File: src/rtl/fetch_stage_if.sv
// Fetch-stage bus: icache request/response, hazard/redirect inputs and IF/ID latch outputs.
// Optional FETCH_PERF_EN adds the fetch_count/stall_count performance counters.
interface fetch_stage_if;
    logic        ihit;
    logic [31:0] imemload;
    logic        imemREN;
    logic [31:0] imemaddr;
    logic        stall;
    logic        redirect;
    logic [31:0] redirect_addr;
    logic        ifW;
    logic        ifRST;
    logic [31:0] ifinstr;
    logic [31:0] ifiaddr;
    logic [31:0] ifJALjump_addr;
`ifdef FETCH_PERF_EN
    logic [31:0] fetch_count;
    logic [31:0] stall_count;
`endif

    modport master (
        input  ihit, imemload, stall, redirect, redirect_addr,
        output imemREN, imemaddr, ifW, ifRST, ifinstr, ifiaddr, ifJALjump_addr
`ifdef FETCH_PERF_EN
        , output fetch_count, stall_count
`endif
    );

    modport slave (
        output ihit, imemload, stall, redirect, redirect_addr,
        input  imemREN, imemaddr, ifW, ifRST, ifinstr, ifiaddr, ifJALjump_addr
`ifdef FETCH_PERF_EN
        , input fetch_count, stall_count
`endif
    );
endinterface

File: src/rtl/fetch_stage.sv
// MIPS instruction-fetch stage: PC register, icache request, redirect/squash and halt handling.
// Define FETCH_PERF_EN to add the fetch/stall performance counters.
module fetch_stage #(
    parameter logic [31:0] PC_INIT   = 32'h0000_0000,
    parameter logic [31:0] HALT_WORD = 32'hFFFF_FFFF
) (
    input logic           CLK,
    input logic           nRST,
    fetch_stage_if.master fs
);
    typedef enum logic [1:0] {StFetch, StSquash, StHalted} state_e;

    state_e      state_q, state_d;
    logic [31:0] pc_q, pc_d;
    logic [31:0] tgt_q, tgt_d;
    logic        if_w, if_rst;

    always_comb begin
        state_d = state_q;
        pc_d    = pc_q;
        tgt_d   = tgt_q;
        if_w    = 1'b0;
        if_rst  = 1'b0;
        unique case (state_q)
            StFetch: begin
                if (fs.redirect) begin
                    if_rst = 1'b1;
                    if (fs.ihit) begin
                        pc_d = fs.redirect_addr;
                    end else begin
                        // Miss in flight: keep the request stable, remember where to go.
                        tgt_d   = fs.redirect_addr;
                        state_d = StSquash;
                    end
                end else if (fs.ihit && !fs.stall) begin
                    if_w = 1'b1;
                    pc_d = pc_q + 32'd4;
                    if (fs.imemload == HALT_WORD) state_d = StHalted;
                end
            end
            StSquash: begin
                if (fs.redirect) begin
                    tgt_d  = fs.redirect_addr;
                    if_rst = 1'b1;
                end
                if (fs.ihit) begin
                    pc_d    = fs.redirect ? fs.redirect_addr : tgt_q;
                    state_d = StFetch;
                end
            end
            StHalted: begin
                if (fs.redirect) begin
                    if_rst  = 1'b1;
                    pc_d    = fs.redirect_addr;
                    state_d = StFetch;
                end
            end
            default: state_d = StFetch;
        endcase
    end

    always_ff @(posedge CLK or negedge nRST) begin
        if (!nRST) begin
            state_q <= StFetch;
            pc_q    <= PC_INIT;
            tgt_q   <= 32'h0;
        end else begin
            state_q <= state_d;
            pc_q    <= pc_d;
            tgt_q   <= tgt_d;
        end
    end

    // Latch controls are forced low while reset is held, regardless of inputs.
    assign fs.ifW            = if_w & nRST;
    assign fs.ifRST          = if_rst & nRST;
    assign fs.imemREN        = (state_q != StHalted);
    assign fs.imemaddr       = pc_q;
    assign fs.ifinstr        = fs.imemload;
    assign fs.ifiaddr        = pc_q;
    assign fs.ifJALjump_addr = pc_q + 32'd4;

`ifdef FETCH_PERF_EN
    logic [31:0] fetch_cnt_q, stall_cnt_q;

    always_ff @(posedge CLK or negedge nRST) begin
        if (!nRST) begin
            fetch_cnt_q <= 32'h0;
            stall_cnt_q <= 32'h0;
        end else begin
            if (if_w) fetch_cnt_q <= fetch_cnt_q + 32'd1;
            if ((state_q != StHalted) && !if_w) stall_cnt_q <= stall_cnt_q + 32'd1;
        end
    end

    assign fs.fetch_count = fetch_cnt_q;
    assign fs.stall_count = stall_cnt_q;
`endif
endmodule

File: src/flat_wrapper.sv
// flat-port wrapper written by rule: the top's interface ports become plain ports
module fetch_stage_flat 
#(
    parameter logic [31:0] PC_INIT   = 32'h0000_0000,
    parameter logic [31:0] HALT_WORD = 32'hFFFF_FFFF
)
  (CLK, nRST, fs_ihit, fs_imemload, fs_stall, fs_redirect, fs_redirect_addr, fs_imemREN, fs_imemaddr, fs_ifW, fs_ifRST, fs_ifinstr, fs_ifiaddr, fs_ifJALjump_addr);
  fetch_stage_if fs_i ();
  input logic CLK;
  input logic nRST;
  input wire logic [$bits(fs_i.ihit)-1:0] fs_ihit;
  input wire logic [$bits(fs_i.imemload)-1:0] fs_imemload;
  input wire logic [$bits(fs_i.stall)-1:0] fs_stall;
  input wire logic [$bits(fs_i.redirect)-1:0] fs_redirect;
  input wire logic [$bits(fs_i.redirect_addr)-1:0] fs_redirect_addr;
  output wire logic [$bits(fs_i.imemREN)-1:0] fs_imemREN;
  output wire logic [$bits(fs_i.imemaddr)-1:0] fs_imemaddr;
  output wire logic [$bits(fs_i.ifW)-1:0] fs_ifW;
  output wire logic [$bits(fs_i.ifRST)-1:0] fs_ifRST;
  output wire logic [$bits(fs_i.ifinstr)-1:0] fs_ifinstr;
  output wire logic [$bits(fs_i.ifiaddr)-1:0] fs_ifiaddr;
  output wire logic [$bits(fs_i.ifJALjump_addr)-1:0] fs_ifJALjump_addr;
  assign fs_i.ihit = fs_ihit;
  assign fs_i.imemload = fs_imemload;
  assign fs_i.stall = fs_stall;
  assign fs_i.redirect = fs_redirect;
  assign fs_i.redirect_addr = fs_redirect_addr;
  assign fs_imemREN = fs_i.imemREN;
  assign fs_imemaddr = fs_i.imemaddr;
  assign fs_ifW = fs_i.ifW;
  assign fs_ifRST = fs_i.ifRST;
  assign fs_ifinstr = fs_i.ifinstr;
  assign fs_ifiaddr = fs_i.ifiaddr;
  assign fs_ifJALjump_addr = fs_i.ifJALjump_addr;
  fetch_stage #(.PC_INIT(PC_INIT), .HALT_WORD(HALT_WORD)) u_core (.CLK(CLK), .nRST(nRST), .fs(fs_i));
endmodule
File: config.mk
export PLATFORM = asap7
export DESIGN_NAME = fetch_stage_flat
export DESIGN_NICKNAME = d
export VERILOG_FILES = /design/src/rtl/fetch_stage_if.sv /design/src/rtl/fetch_stage.sv /design/src/flat_wrapper.sv
export SDC_FILE = /design/constraint.sdc
export NUM_CORES = 1
export LEC_CHECK = 0
export BUFFER_PORTS_ARGS = -buffer_cell BUFx2_ASAP7_75t_R
export CAP_MARGIN = 25
export CORE_MARGIN = 2.5
export CORE_UTILIZATION = 30
export CORNER = TC
export CTS_BUF_LIST = BUFx8_ASAP7_75t_R
export DETAILED_ROUTE_END_ITERATION = 10
export PLACE_DENSITY = 0.64
export SLEW_MARGIN = 20
export SYNTH_ARGS = -nofsm -noshare
export SYNTH_HDL_FRONTEND = slang
export SYNTH_SLANG_ARGS = --single-unit
File: constraint.sdc
# times in ps, capacitances in fF
create_clock -name CLK -period 447 [get_ports CLK]
set_input_delay 22.35 -clock CLK [delete_from_list [all_inputs] [get_ports CLK]]
set_output_delay 22.35 -clock CLK [all_outputs]
set_load 1 [all_outputs]
==> flow_summary_export.csv, run 1 <==
group,metric,value,unit
final_layout,final_nets,824,
clock_network,clk_pin_slew,15,ps
final_layout,num_antenna_cells,0,
placement,io_buffers,199,
sta,max_freq,2298,MHz
global_route,grt_pass1_wl,3193,um
sta,post-route-period-util,97.34,%
worst_setup_path,reg2reg_slack,73,ps
clock_network,clock_path_buffers,2,
worst_setup_path,arrival,413,ps
floorplan,initial_core_util,30.94,%
yosys,netlist_instances,523,
final_layout,fillers,1103,
clock_network,cts_tree,"done",
sta,rsz0062_at_grt,"false",
worst_setup_path,path_max_fanout,9,
yosys,synth_top_cell_by_area,"DFFASRHQNx1",
placement,place_inst,813,
final_layout,instances_no_fill,868,
clock_network,cts_made_buffers,9,
global_route,grt_usage,6.386,%
yosys,postSynth.asyncResetShare,100.0,%
clock_network,root_buffer,"BUFx8",
floorplan,fp.dieH,19.97,um
worst_setup_path,required,425,ps
yosys,synth.distinct_cells,31,
detailed_routing,ant_nets,0,
outcome,status,"completed",
power,p_leak,59.13,nW
worst_setup_path,start_kind,"flop",
sta,finalHoldViolations,0,
detailed_routing,drc,0,
yosys,syn_area,67.23,um2
sta,slew_headroom,45.17,%
yosys,synthTopCellsByArea,"DFFASRHQNx1 (37%), BUFx2 (9.9%), AO21x1 (7.3%), NOR2x1 (5.6%), XNOR2x2 (5.2%)",
sta,tightest_slew,175.5,ps
sta,final.setup.worst_slack,11.89,ps
sta,tns,0,ps
floorplan,ios,200,
sta,finClkSkew,3.376,ps
clock_network,clkSinkCount,66,
global_route,grt_max_degree,52,
floorplan,fp.dieArea,398.8,um2
placement,hpwl,1703,um
sta,setup_violations,0,
floorplan,core_area,217.3,um2
detailed_routing,num_vias,5700,
clock_network,insertion_delay,54,ps
detailed_routing,wl,2169,um
sta,min_period,435.1,ps
placement,place.gp.congestion,0.5615,
detailed_routing,first_pass_iters,4,
yosys,synth_seq_cells,66,
yosys,avgSynthCellArea,0.1285,um2
yosys,synthFlopType,"DFFASRHQNx1",
detailed_routing,wl_per_cell,2.499,um
sta,fin_hold_ws,7.378,ps
worst_setup_path,path_class,"flop to output port",
power,powerDensity,6847,nW/um2
placement,post-place-ws,58.74,ps
global_route,gr-total-overflow,0,
clock_network,h-tree-depth,3,
sta,final_max_slew_viol_count,0,
global_route,first_global_vias,5325,
final_layout,post-route-util,40.06,%
power,ir_drop,1.808,mV
yosys,ys_seq_area_share,37.22,%
worst_setup_path,crit_path_end_kind,"output port",
run,cap_violations,0,
worst_hold_path,hold_path.class,"input pin to flop",
final_layout,area_growth,29.50,%
yosys,netlist.area_leader.share,37.22,%
yosys,yosysWarnings,1,
floorplan,rows,54,
detailed_routing,avgViaCountPerCell,6.567,
floorplan,die_w,19.97,um
final_layout,drive_gt1_share,47.24,%
detailed_routing,drtIter0Drc,161,
cells in the mapped netlist, types with 4 or more instances:
cell,count
AOI22x1,4
NAND2x1,15
OR4x1,7
AO22x1,4
OR3x1,17
AND4x1,6
AO32x1,4
AND3x1,4
AND2x2,18
OA211x2,12
NOR2x1,43
AOI21x1,5
INVx1,52
OR2x2,11
OAI21x1,17
AND5x1,5
AO21x1,56
AO221x1,22
OA21x2,29
XNOR2x2,22
DFFASRHQNx1,66
BUFx2,91
per-stage QoR:
step	cell area (um2)	power, mW
after CTS	86.62	0.6029
after global routing	87.06	0.6229
after global placement	81.82	0.4387
final	87.06	0.5961
after floorplan	70.07	0.3630
after detailed placement	81.82	0.4396
logic make-up (layout without fill, tap and decap cells):
group | after synthesis | in the layout | share of synthesized area, %
DFF | 66 | 66 | 37.22
AOI/OAI and AO/OA | 155 | 155 | 25.22
other | 1 | 66 | 0.06506
and+or+nand+nor | 132 | 132 | 18.02
buffers and inverters | 144 | 316 | 13.47
xor gates and xnor gates | 25 | 25 | 6.007
worst paths after layout:
path / from / endpoint / depth (start not counted)
worst max-delay path: u_core.fs.ifiaddr[3] / fs_ifJALjump_addr[31] / 6
worst min-delay path: fs_redirect_addr[2] / u_core.tgt_q[2] / 3
worst max register to register: u_core.fs.ifiaddr[3] / u_core.fs.ifiaddr[27] / 6
worst min register to register: u_core.fs.ifiaddr[22] / u_core.fs.ifiaddr[22] / 1
max in group asynchronous: nRST / u_core.tgt_q[16] / 3
min in group asynchronous: nRST / u_core.fs.ifiaddr[23] / 3
metal layers:
layer	wire length [um]	up-vias	track usage, %
M7	0	-	0
M4	374	76	5.624
M6	0	0	0
M1	-	2127	-
M5	97	0	2.063
M2	803	3097	13.13
M3	894	400	10.89
layout make-up:
| cell class | instances | area, um2 | area share, % |
|---|---|---|---|
| multi-input combinational | 312 | 33.13 | 38.05 |
| sequential | 66 | 25.02 | 28.74 |
| timing repair buffer | 248 | 18.30 | 21.02 |
| tap | 108 | 3.149 | 3.617 |
| tie | 66 | 2.887 | 3.316 |
| inverter | 52 | 2.274 | 2.613 |
| clock buffer | 12 | 2.100 | 2.412 |
| clock inverter | 4 | 0.2041 | 0.2345 |
worst max-delay path, stage by stage, from the launching register on:
cell	delay [ps]
DFFASRHQNx1	72
OR5x2	69
OR4x2	66
OR4x1	56
OR3x1	39
XNOR2x2	32
BUFx2	20
flip-flops by register name (all words and copies together) (netlist names):
register and count:
u_core.fs.ifiaddr 32, u_core.tgt_q 32, u_core.state_q 2
layout by cell type, fill, tap and decap left out, types with 3 or more instances in the layout:
cell type and count:
OA21x2 29, AO22x1 4, XNOR2x2 22, OR4x2 3, AO21x1 56, AND4x1 6
AND5x1 5, BUFx2 233, AND3x1 4, AOI21x1 5, BUFx3 15, AO32x1 4
AND2x2 18, AOI22x1 4, BUFx8 12, TIEHIx1 66, OA211x2 12, OR4x1 6
OAI21x1 17, AO221x1 22, DFFASRHQNx1 66, NOR2x1 43, INVx1 54, NAND2x1 15
OR3x1 17, OR2x2 11
power by group:
part	switching, mW	internal [mW]
Clock	0.0654	0.0923
Sequential	0.0291	0.180
Combinational	0.108	0.121
timing repair:
| item | CTS | global route |
|---|---|---|
| setup endpoints to repair | 1 | 1 |
| hold endpoints to repair | 47 | 0 |
| pin swaps | 0 | 1 |
| hold buffers | 34 | 0 |
| cloned | 0 | 0 |
| gates resized for setup | 1 | 0 |
| setup buffers | 0 | 5 |
Note: power is estimated with default switching activity, not from simulation.
==> run 2: changes to the inputs <==
--- a/config.mk
+++ b/config.mk
@@ -7,12 +7,15 @@
 export LEC_CHECK = 0
 export BUFFER_PORTS_ARGS = -buffer_cell BUFx2_ASAP7_75t_R
 export CAP_MARGIN = 25
+export CELL_PAD_IN_SITES_DETAIL_PLACEMENT = 1
+export CELL_PAD_IN_SITES_GLOBAL_PLACEMENT = 2
 export CORE_MARGIN = 2.5
 export CORE_UTILIZATION = 30
 export CORNER = TC
 export CTS_BUF_LIST = BUFx8_ASAP7_75t_R
 export DETAILED_ROUTE_END_ITERATION = 10
-export PLACE_DENSITY = 0.64
+export PLACE_DENSITY = 0.9
+export SETUP_SLACK_MARGIN = 15.0
 export SLEW_MARGIN = 20
 export SYNTH_ARGS = -nofsm -noshare
 export SYNTH_HDL_FRONTEND = slang
==> flow_summary_export.csv, run 2 (synthesized netlist as in run 1, its figures left out) <==
group,metric,value,unit
placement,place.gp.congestion,0.5473,
sta,tightest_slew,146.5,ps
floorplan,rows,54,
sta,final.setup.worst_slack,28.90,ps
clock_network,h-tree-depth,3,
final_layout,num_antenna_cells,0,
worst_setup_path,path_class,"flop to output port",
worst_setup_path,path_max_fanout,7,
sta,setup_violations,0,
detailed_routing,wl,2248,um
clock_network,clkSinkCount,66,
floorplan,core_area,217.3,um2
placement,placed_cell_area,82.17,um2
worst_setup_path,crit_path_end_kind,"output port",
placement,io_buffers,199,
final_layout,final_nets,825,
clock_network,insertion_delay,54,ps
global_route,grt_usage,6.624,%
clock_network,cts_tree,"done",
sta,min_period,418.1,ps
detailed_routing,avgViaCountPerCell,6.694,
global_route,gr-total-overflow,0,
detailed_routing,ant_nets,0,
worst_setup_path,required,425,ps
detailed_routing,first_pass_iters,4,
global_route,grt_max_degree,59,
final_layout,fillers,1442,
power,power,0.5928,mW
worst_setup_path,rr_startpoint,"u_core.state_q[0]",
worst_hold_path,hold_start,"fs_redirect_addr[14]",
sta,tns,0,ps
sta,finalHoldViolations,0,
final_layout,layout_commonest_cell,"BUFx2",
placement,post-place-ws,55.88,ps
final_layout,final_cell_mix,"BUFx2 (233), DFFASRHQNx1 (66), TIEHIx1 (66), AO21x1 (56), INVx1 (54)",
floorplan,fp.dieH,19.97,um
final_layout,finalInstanceArea,87.17,um2
sta,finClkSkew,2.774,ps
floorplan,fp.dieArea,398.8,um2
clock_network,root_buffer,"BUFx8",
power,powerDensity,6800,nW/um2
power,p_leak,59.17,nW
detailed_routing,drc,0,
global_route,grt_pass1_wl,3307,um
run,cap_violations,0,
clock_network,clk_pin_slew,15,ps
clock_network,clock_path_buffers,2,
power,ir_drop,1.670,mV
detailed_routing,drtIter0Drc,173,
sta,max_freq,2392,MHz
final_layout,final-seq-area,25.02,um2
final_layout,drive_gt1_share,47.24,%
sta,slew_headroom,54.23,%
outcome,status,"completed",
sta,final_max_slew_viol_count,0,
placement,hpwl,1793,um
global_route,first_global_vias,5621,
worst_setup_path,startpoint,"u_core.fs.ifiaddr[5]",
worst_hold_path,hold_path.class,"input pin to flop",
clock_network,cts_made_buffers,9,
floorplan,die_w,19.97,um
final_layout,multi_input_area,33.13,um2
detailed_routing,num_vias,5810,
floorplan,ios,200,
worst_setup_path,arrival,396,ps
final_layout,area_growth,29.67,%
detailed_routing,wl_per_cell,2.590,um
sta,post-route-period-util,93.53,%
floorplan,initial_core_util,30.94,%
sta,rsz0062_at_grt,"false",
worst_setup_path,start_kind,"flop",
final_layout,post-route-util,40.12,%
==> run 2: repair_timing <==
item                                    4_1_cts  5_1_grt
hold buffers                                 34        0
endpoints found under the hold margin        40        0
endpoints found under the setup margin        8        2
resized for setup                             1        0
pin swaps                                     1        2
setup buffers                                 2        2
==> run 2: path summary, 6_finish.rpt <==
check	endpoint	slack [ps]	cells after the start
max	fs_ifJALjump_addr[31]	29	6
min	u_core.tgt_q[14]	8	3
max in group asynchronous	u_core.fs.ifiaddr[4]	386	3
min in group asynchronous	u_core.fs.ifiaddr[24]	10	3
max reg2reg	u_core.fs.ifiaddr[30]	79	7
min reg2reg	u_core.fs.ifiaddr[22]	64	1
==> run 2: cell type report <==
cell class                 instances  share of cell area (%)
tie                               66                   3.312
tap                              108                   3.613
inverter                          52                   2.609
sequential                        66                   28.70
multi-input combinational        312                   38.00
clock inverter                     4                  0.2676
clock buffer                      11                   2.208
timing repair buffer             249                   21.29
==> run 2: layer usage <==
metal  track usage [%]  wire, um  vias to the layer above
M7                   0         0                        -
M6                   0         0                        0
M5               2.407       110                        0
M4               6.774       441                       86
M3               11.31       906                      428
M2               12.53       789                     3168
M1                   -         -                     2128
==> run 2: through the flow <==
step / hold slack, ps / cells
after floorplan: 1.187 / 588
after global placement: 30.90 / 815
after CTS: 5.773 / 866
after detailed placement: 31.26 / 815
final: 7.838 / 868
after global routing: 5.132 / 868
==> run 2: power by group <==
part	internal [mW]	leakage (nW)	switching, mW
Combinational	0.122	44.6	0.110
Sequential	0.180	11.7	0.0291
Clock	0.0855	2.83	0.0660
==> run 2: worst max-delay path, stage by stage, from the launching register on <==
cell         delay, ps
DFFASRHQNx1         65
OR5x2               71
OR4x2               63
OR4x1               53
OR3x1               37
XNOR2x2             30
BUFx2               19
==> run 3: changes to the inputs <==
--- a/config.mk
+++ b/config.mk
@@ -14,7 +14,7 @@
 export CORNER = TC
 export CTS_BUF_LIST = BUFx8_ASAP7_75t_R
 export DETAILED_ROUTE_END_ITERATION = 10
-export PLACE_DENSITY = 0.9
+export PLACE_DENSITY_LB_ADDON = 0.25
 export SETUP_SLACK_MARGIN = 15.0
 export SLEW_MARGIN = 20
 export SYNTH_ARGS = -nofsm -noshare
==> flow_summary_export.csv, run 3 (synthesized netlist as in run 1, its figures left out) <==
group,metric,value,unit
power,power,0.5996,mW
power,power_frac_comb,38.6,%
clock_network,root_buffer,"BUFx8",
worst_setup_path,required,425,ps
detailed_routing,drtIter0Drc,150,
global_route,grt_pass1_wl,3382,um
worst_hold_path,hold_path.class,"input pin to flop",
power,p_int,0.3948,mW
final_layout,drive_gt1_share,47.44,%
floorplan,ios,200,
sta,finClkSkew,2.611,ps
clock_network,cts_tree,"done",
worst_setup_path,path_max_fanout,7,
final_layout,area_growth,29.80,%
clock_network,clk_pin_slew,15,ps
placement,io_buffers,199,
detailed_routing,avgViaCountPerCell,6.694,
clock_network,clkSinkCount,66,
sta,rsz0062_at_grt,"false",
sta,setup_violations,0,
power,switching_share,34.14,%
worst_setup_path,start_kind,"flop",
clock_network,cts_made_buffers,9,
global_route,gr-total-overflow,0,
outcome,status,"completed",
floorplan,fp.dieH,19.97,um
global_route,busiest_layer,"M3",
global_route,m4_usage,3.995,%
power,p_leak,59.41,nW
detailed_routing,first_pass_iters,4,
floorplan,initial_core_util,30.94,%
final_layout,layout_commonest_cell,"BUFx2",
final_layout,instances_no_fill,869,
sta,finalHoldViolations,0,
run,cap_violations,0,
placement,place.gp.congestion,0.5474,
power,p_clk_share,26.6,%
sta,fin_hold_ws,7.436,ps
detailed_routing,ant_nets,0,
power,ir_drop,1.449,mV
worst_setup_path,ff2ff_path_depth,7,
final_layout,fillers,1436,
floorplan,fp.dieArea,398.8,um2
placement,place_inst,814,
detailed_routing,wl,2301,um
sta,min_period,420.7,ps
final_layout,num_antenna_cells,0,
final_layout,post-route-util,40.16,%
sta,post-route-period-util,94.13,%
sta,final_max_slew_viol_count,0,
detailed_routing,num_vias,5817,
global_route,grt_use_m2,12.75,%
detailed_routing,wl_per_cell,2.648,um
sta,slew_headroom,36.96,%
worst_setup_path,path_class,"flop to output port",
worst_setup_path,arrival,398,ps
final_layout,final_cell_mix,"BUFx2 (233), DFFASRHQNx1 (66), TIEHIx1 (66), AO21x1 (56), INVx1 (53)",
sta,tightest_slew,201.7,ps
final_layout,final_nets,826,
floorplan,die_w,19.97,um
global_route,grt_usage,6.743,%
power,powerDensity,6871,nW/um2
placement,hpwl,1790,um
detailed_routing,drc,0,
global_route,grt_max_degree,65,
clock_network,insertion_delay,53,ps
clock_network,h-tree-depth,3,
global_route,use_m3,12.94,%
floorplan,rows,54,
global_route,first_global_vias,5792,
sta,max_freq,2377,MHz
power,switching_power,0.2047,mW
worst_setup_path,crit_path_end_kind,"output port",
sta,tns,0,ps
clock_network,clock_path_buffers,2,
floorplan,core_area,217.3,um2
power,power.share.sequential,34.8,%
worst_hold_path,hold_depth,3,
run 3: cell types whose count changed in the layout (fill, tap and decap cells not counted), sizes merged:
cell	previous run	this run
BUF	260	262
INV	56	55
run 3: layer usage:
| metal | vias to the layer above | wire length, um | share of wire, % |
|---|---|---|---|
| M2 | 3215 | 816 | 35 |
| M3 | 346 | 1041 | 45 |
| M6 | 0 | 0 | 0 |
| M4 | 125 | 268 | 12 |
| M1 | 2131 | - | - |
| M5 | 0 | 175 | 7.6 |
| M7 | - | 0 | 0 |
run 3: path summary, 6_finish.rpt:
path	to	from	slack (ps)
worst min register to register	u_core.fs.ifiaddr[22]	u_core.fs.ifiaddr[22]	66
worst max register to register	u_core.fs.ifiaddr[30]	u_core.state_q[0]	73
max in group asynchronous	u_core.fs.ifiaddr[10]	nRST	361
min in group asynchronous	u_core.tgt_q[27]	nRST	12
worst min-delay path	u_core.tgt_q[9]	fs_redirect_addr[9]	7
worst max-delay path	fs_ifJALjump_addr[31]	u_core.fs.ifiaddr[5]	26
run 3: stage by stage:
| step | worst slack, ps | instance area (um2) |
|---|---|---|
| floorplan | 83.44 | 70.07 |
| global placement | 57.09 | 81.97 |
| detailed placement | 54.17 | 81.97 |
| CTS | 18.68 | 86.91 |
| global route | 16.44 | 87.26 |
| finish | 26.25 | 87.26 |
run 3: final cells by class:
type / count / area [um2] / share of cell area [%]
clock buffers: 12 / 2.100 / 2.406
inverters: 52 / 2.274 / 2.607
repair buffers: 250 / 18.53 / 21.24
clock inverters: 3 / 0.1750 / 0.2005
well taps: 108 / 3.149 / 3.609
tie cells: 66 / 2.887 / 3.308
multi-input cells: 312 / 33.13 / 37.96
flip-flops and latches: 66 / 25.02 / 28.67
run 3: power by group through the flow:
stage | clock network [mW] | logic [mW] | registers (mW)
2_1_floorplan | 0 | 0.156 | 0.207
4_1_cts | 0.162 | 0.236 | 0.209
3_3_place_gp | 0 | 0.228 | 0.212
5_1_grt | 0.168 | 0.247 | 0.211
3_5_place_dp | 0 | 0.229 | 0.212
6_report | 0.159 | 0.231 | 0.209
run 3: what timing repair did:
item	CTS	global route
hold endpoints to repair	43	0
hold buffers	34	0
pin swaps	1	3
setup buffers	2	4
resized for setup	1	0
endpoints found under the setup margin	8	1
run 3: critical path: stages, from the launching register on:
cell	delay (ps)
DFFASRHQNx1	64
OR5x2	70
OR4x2	63
OR4x1	55
OR3x1	39
XNOR2x2	31
BUFx2	18
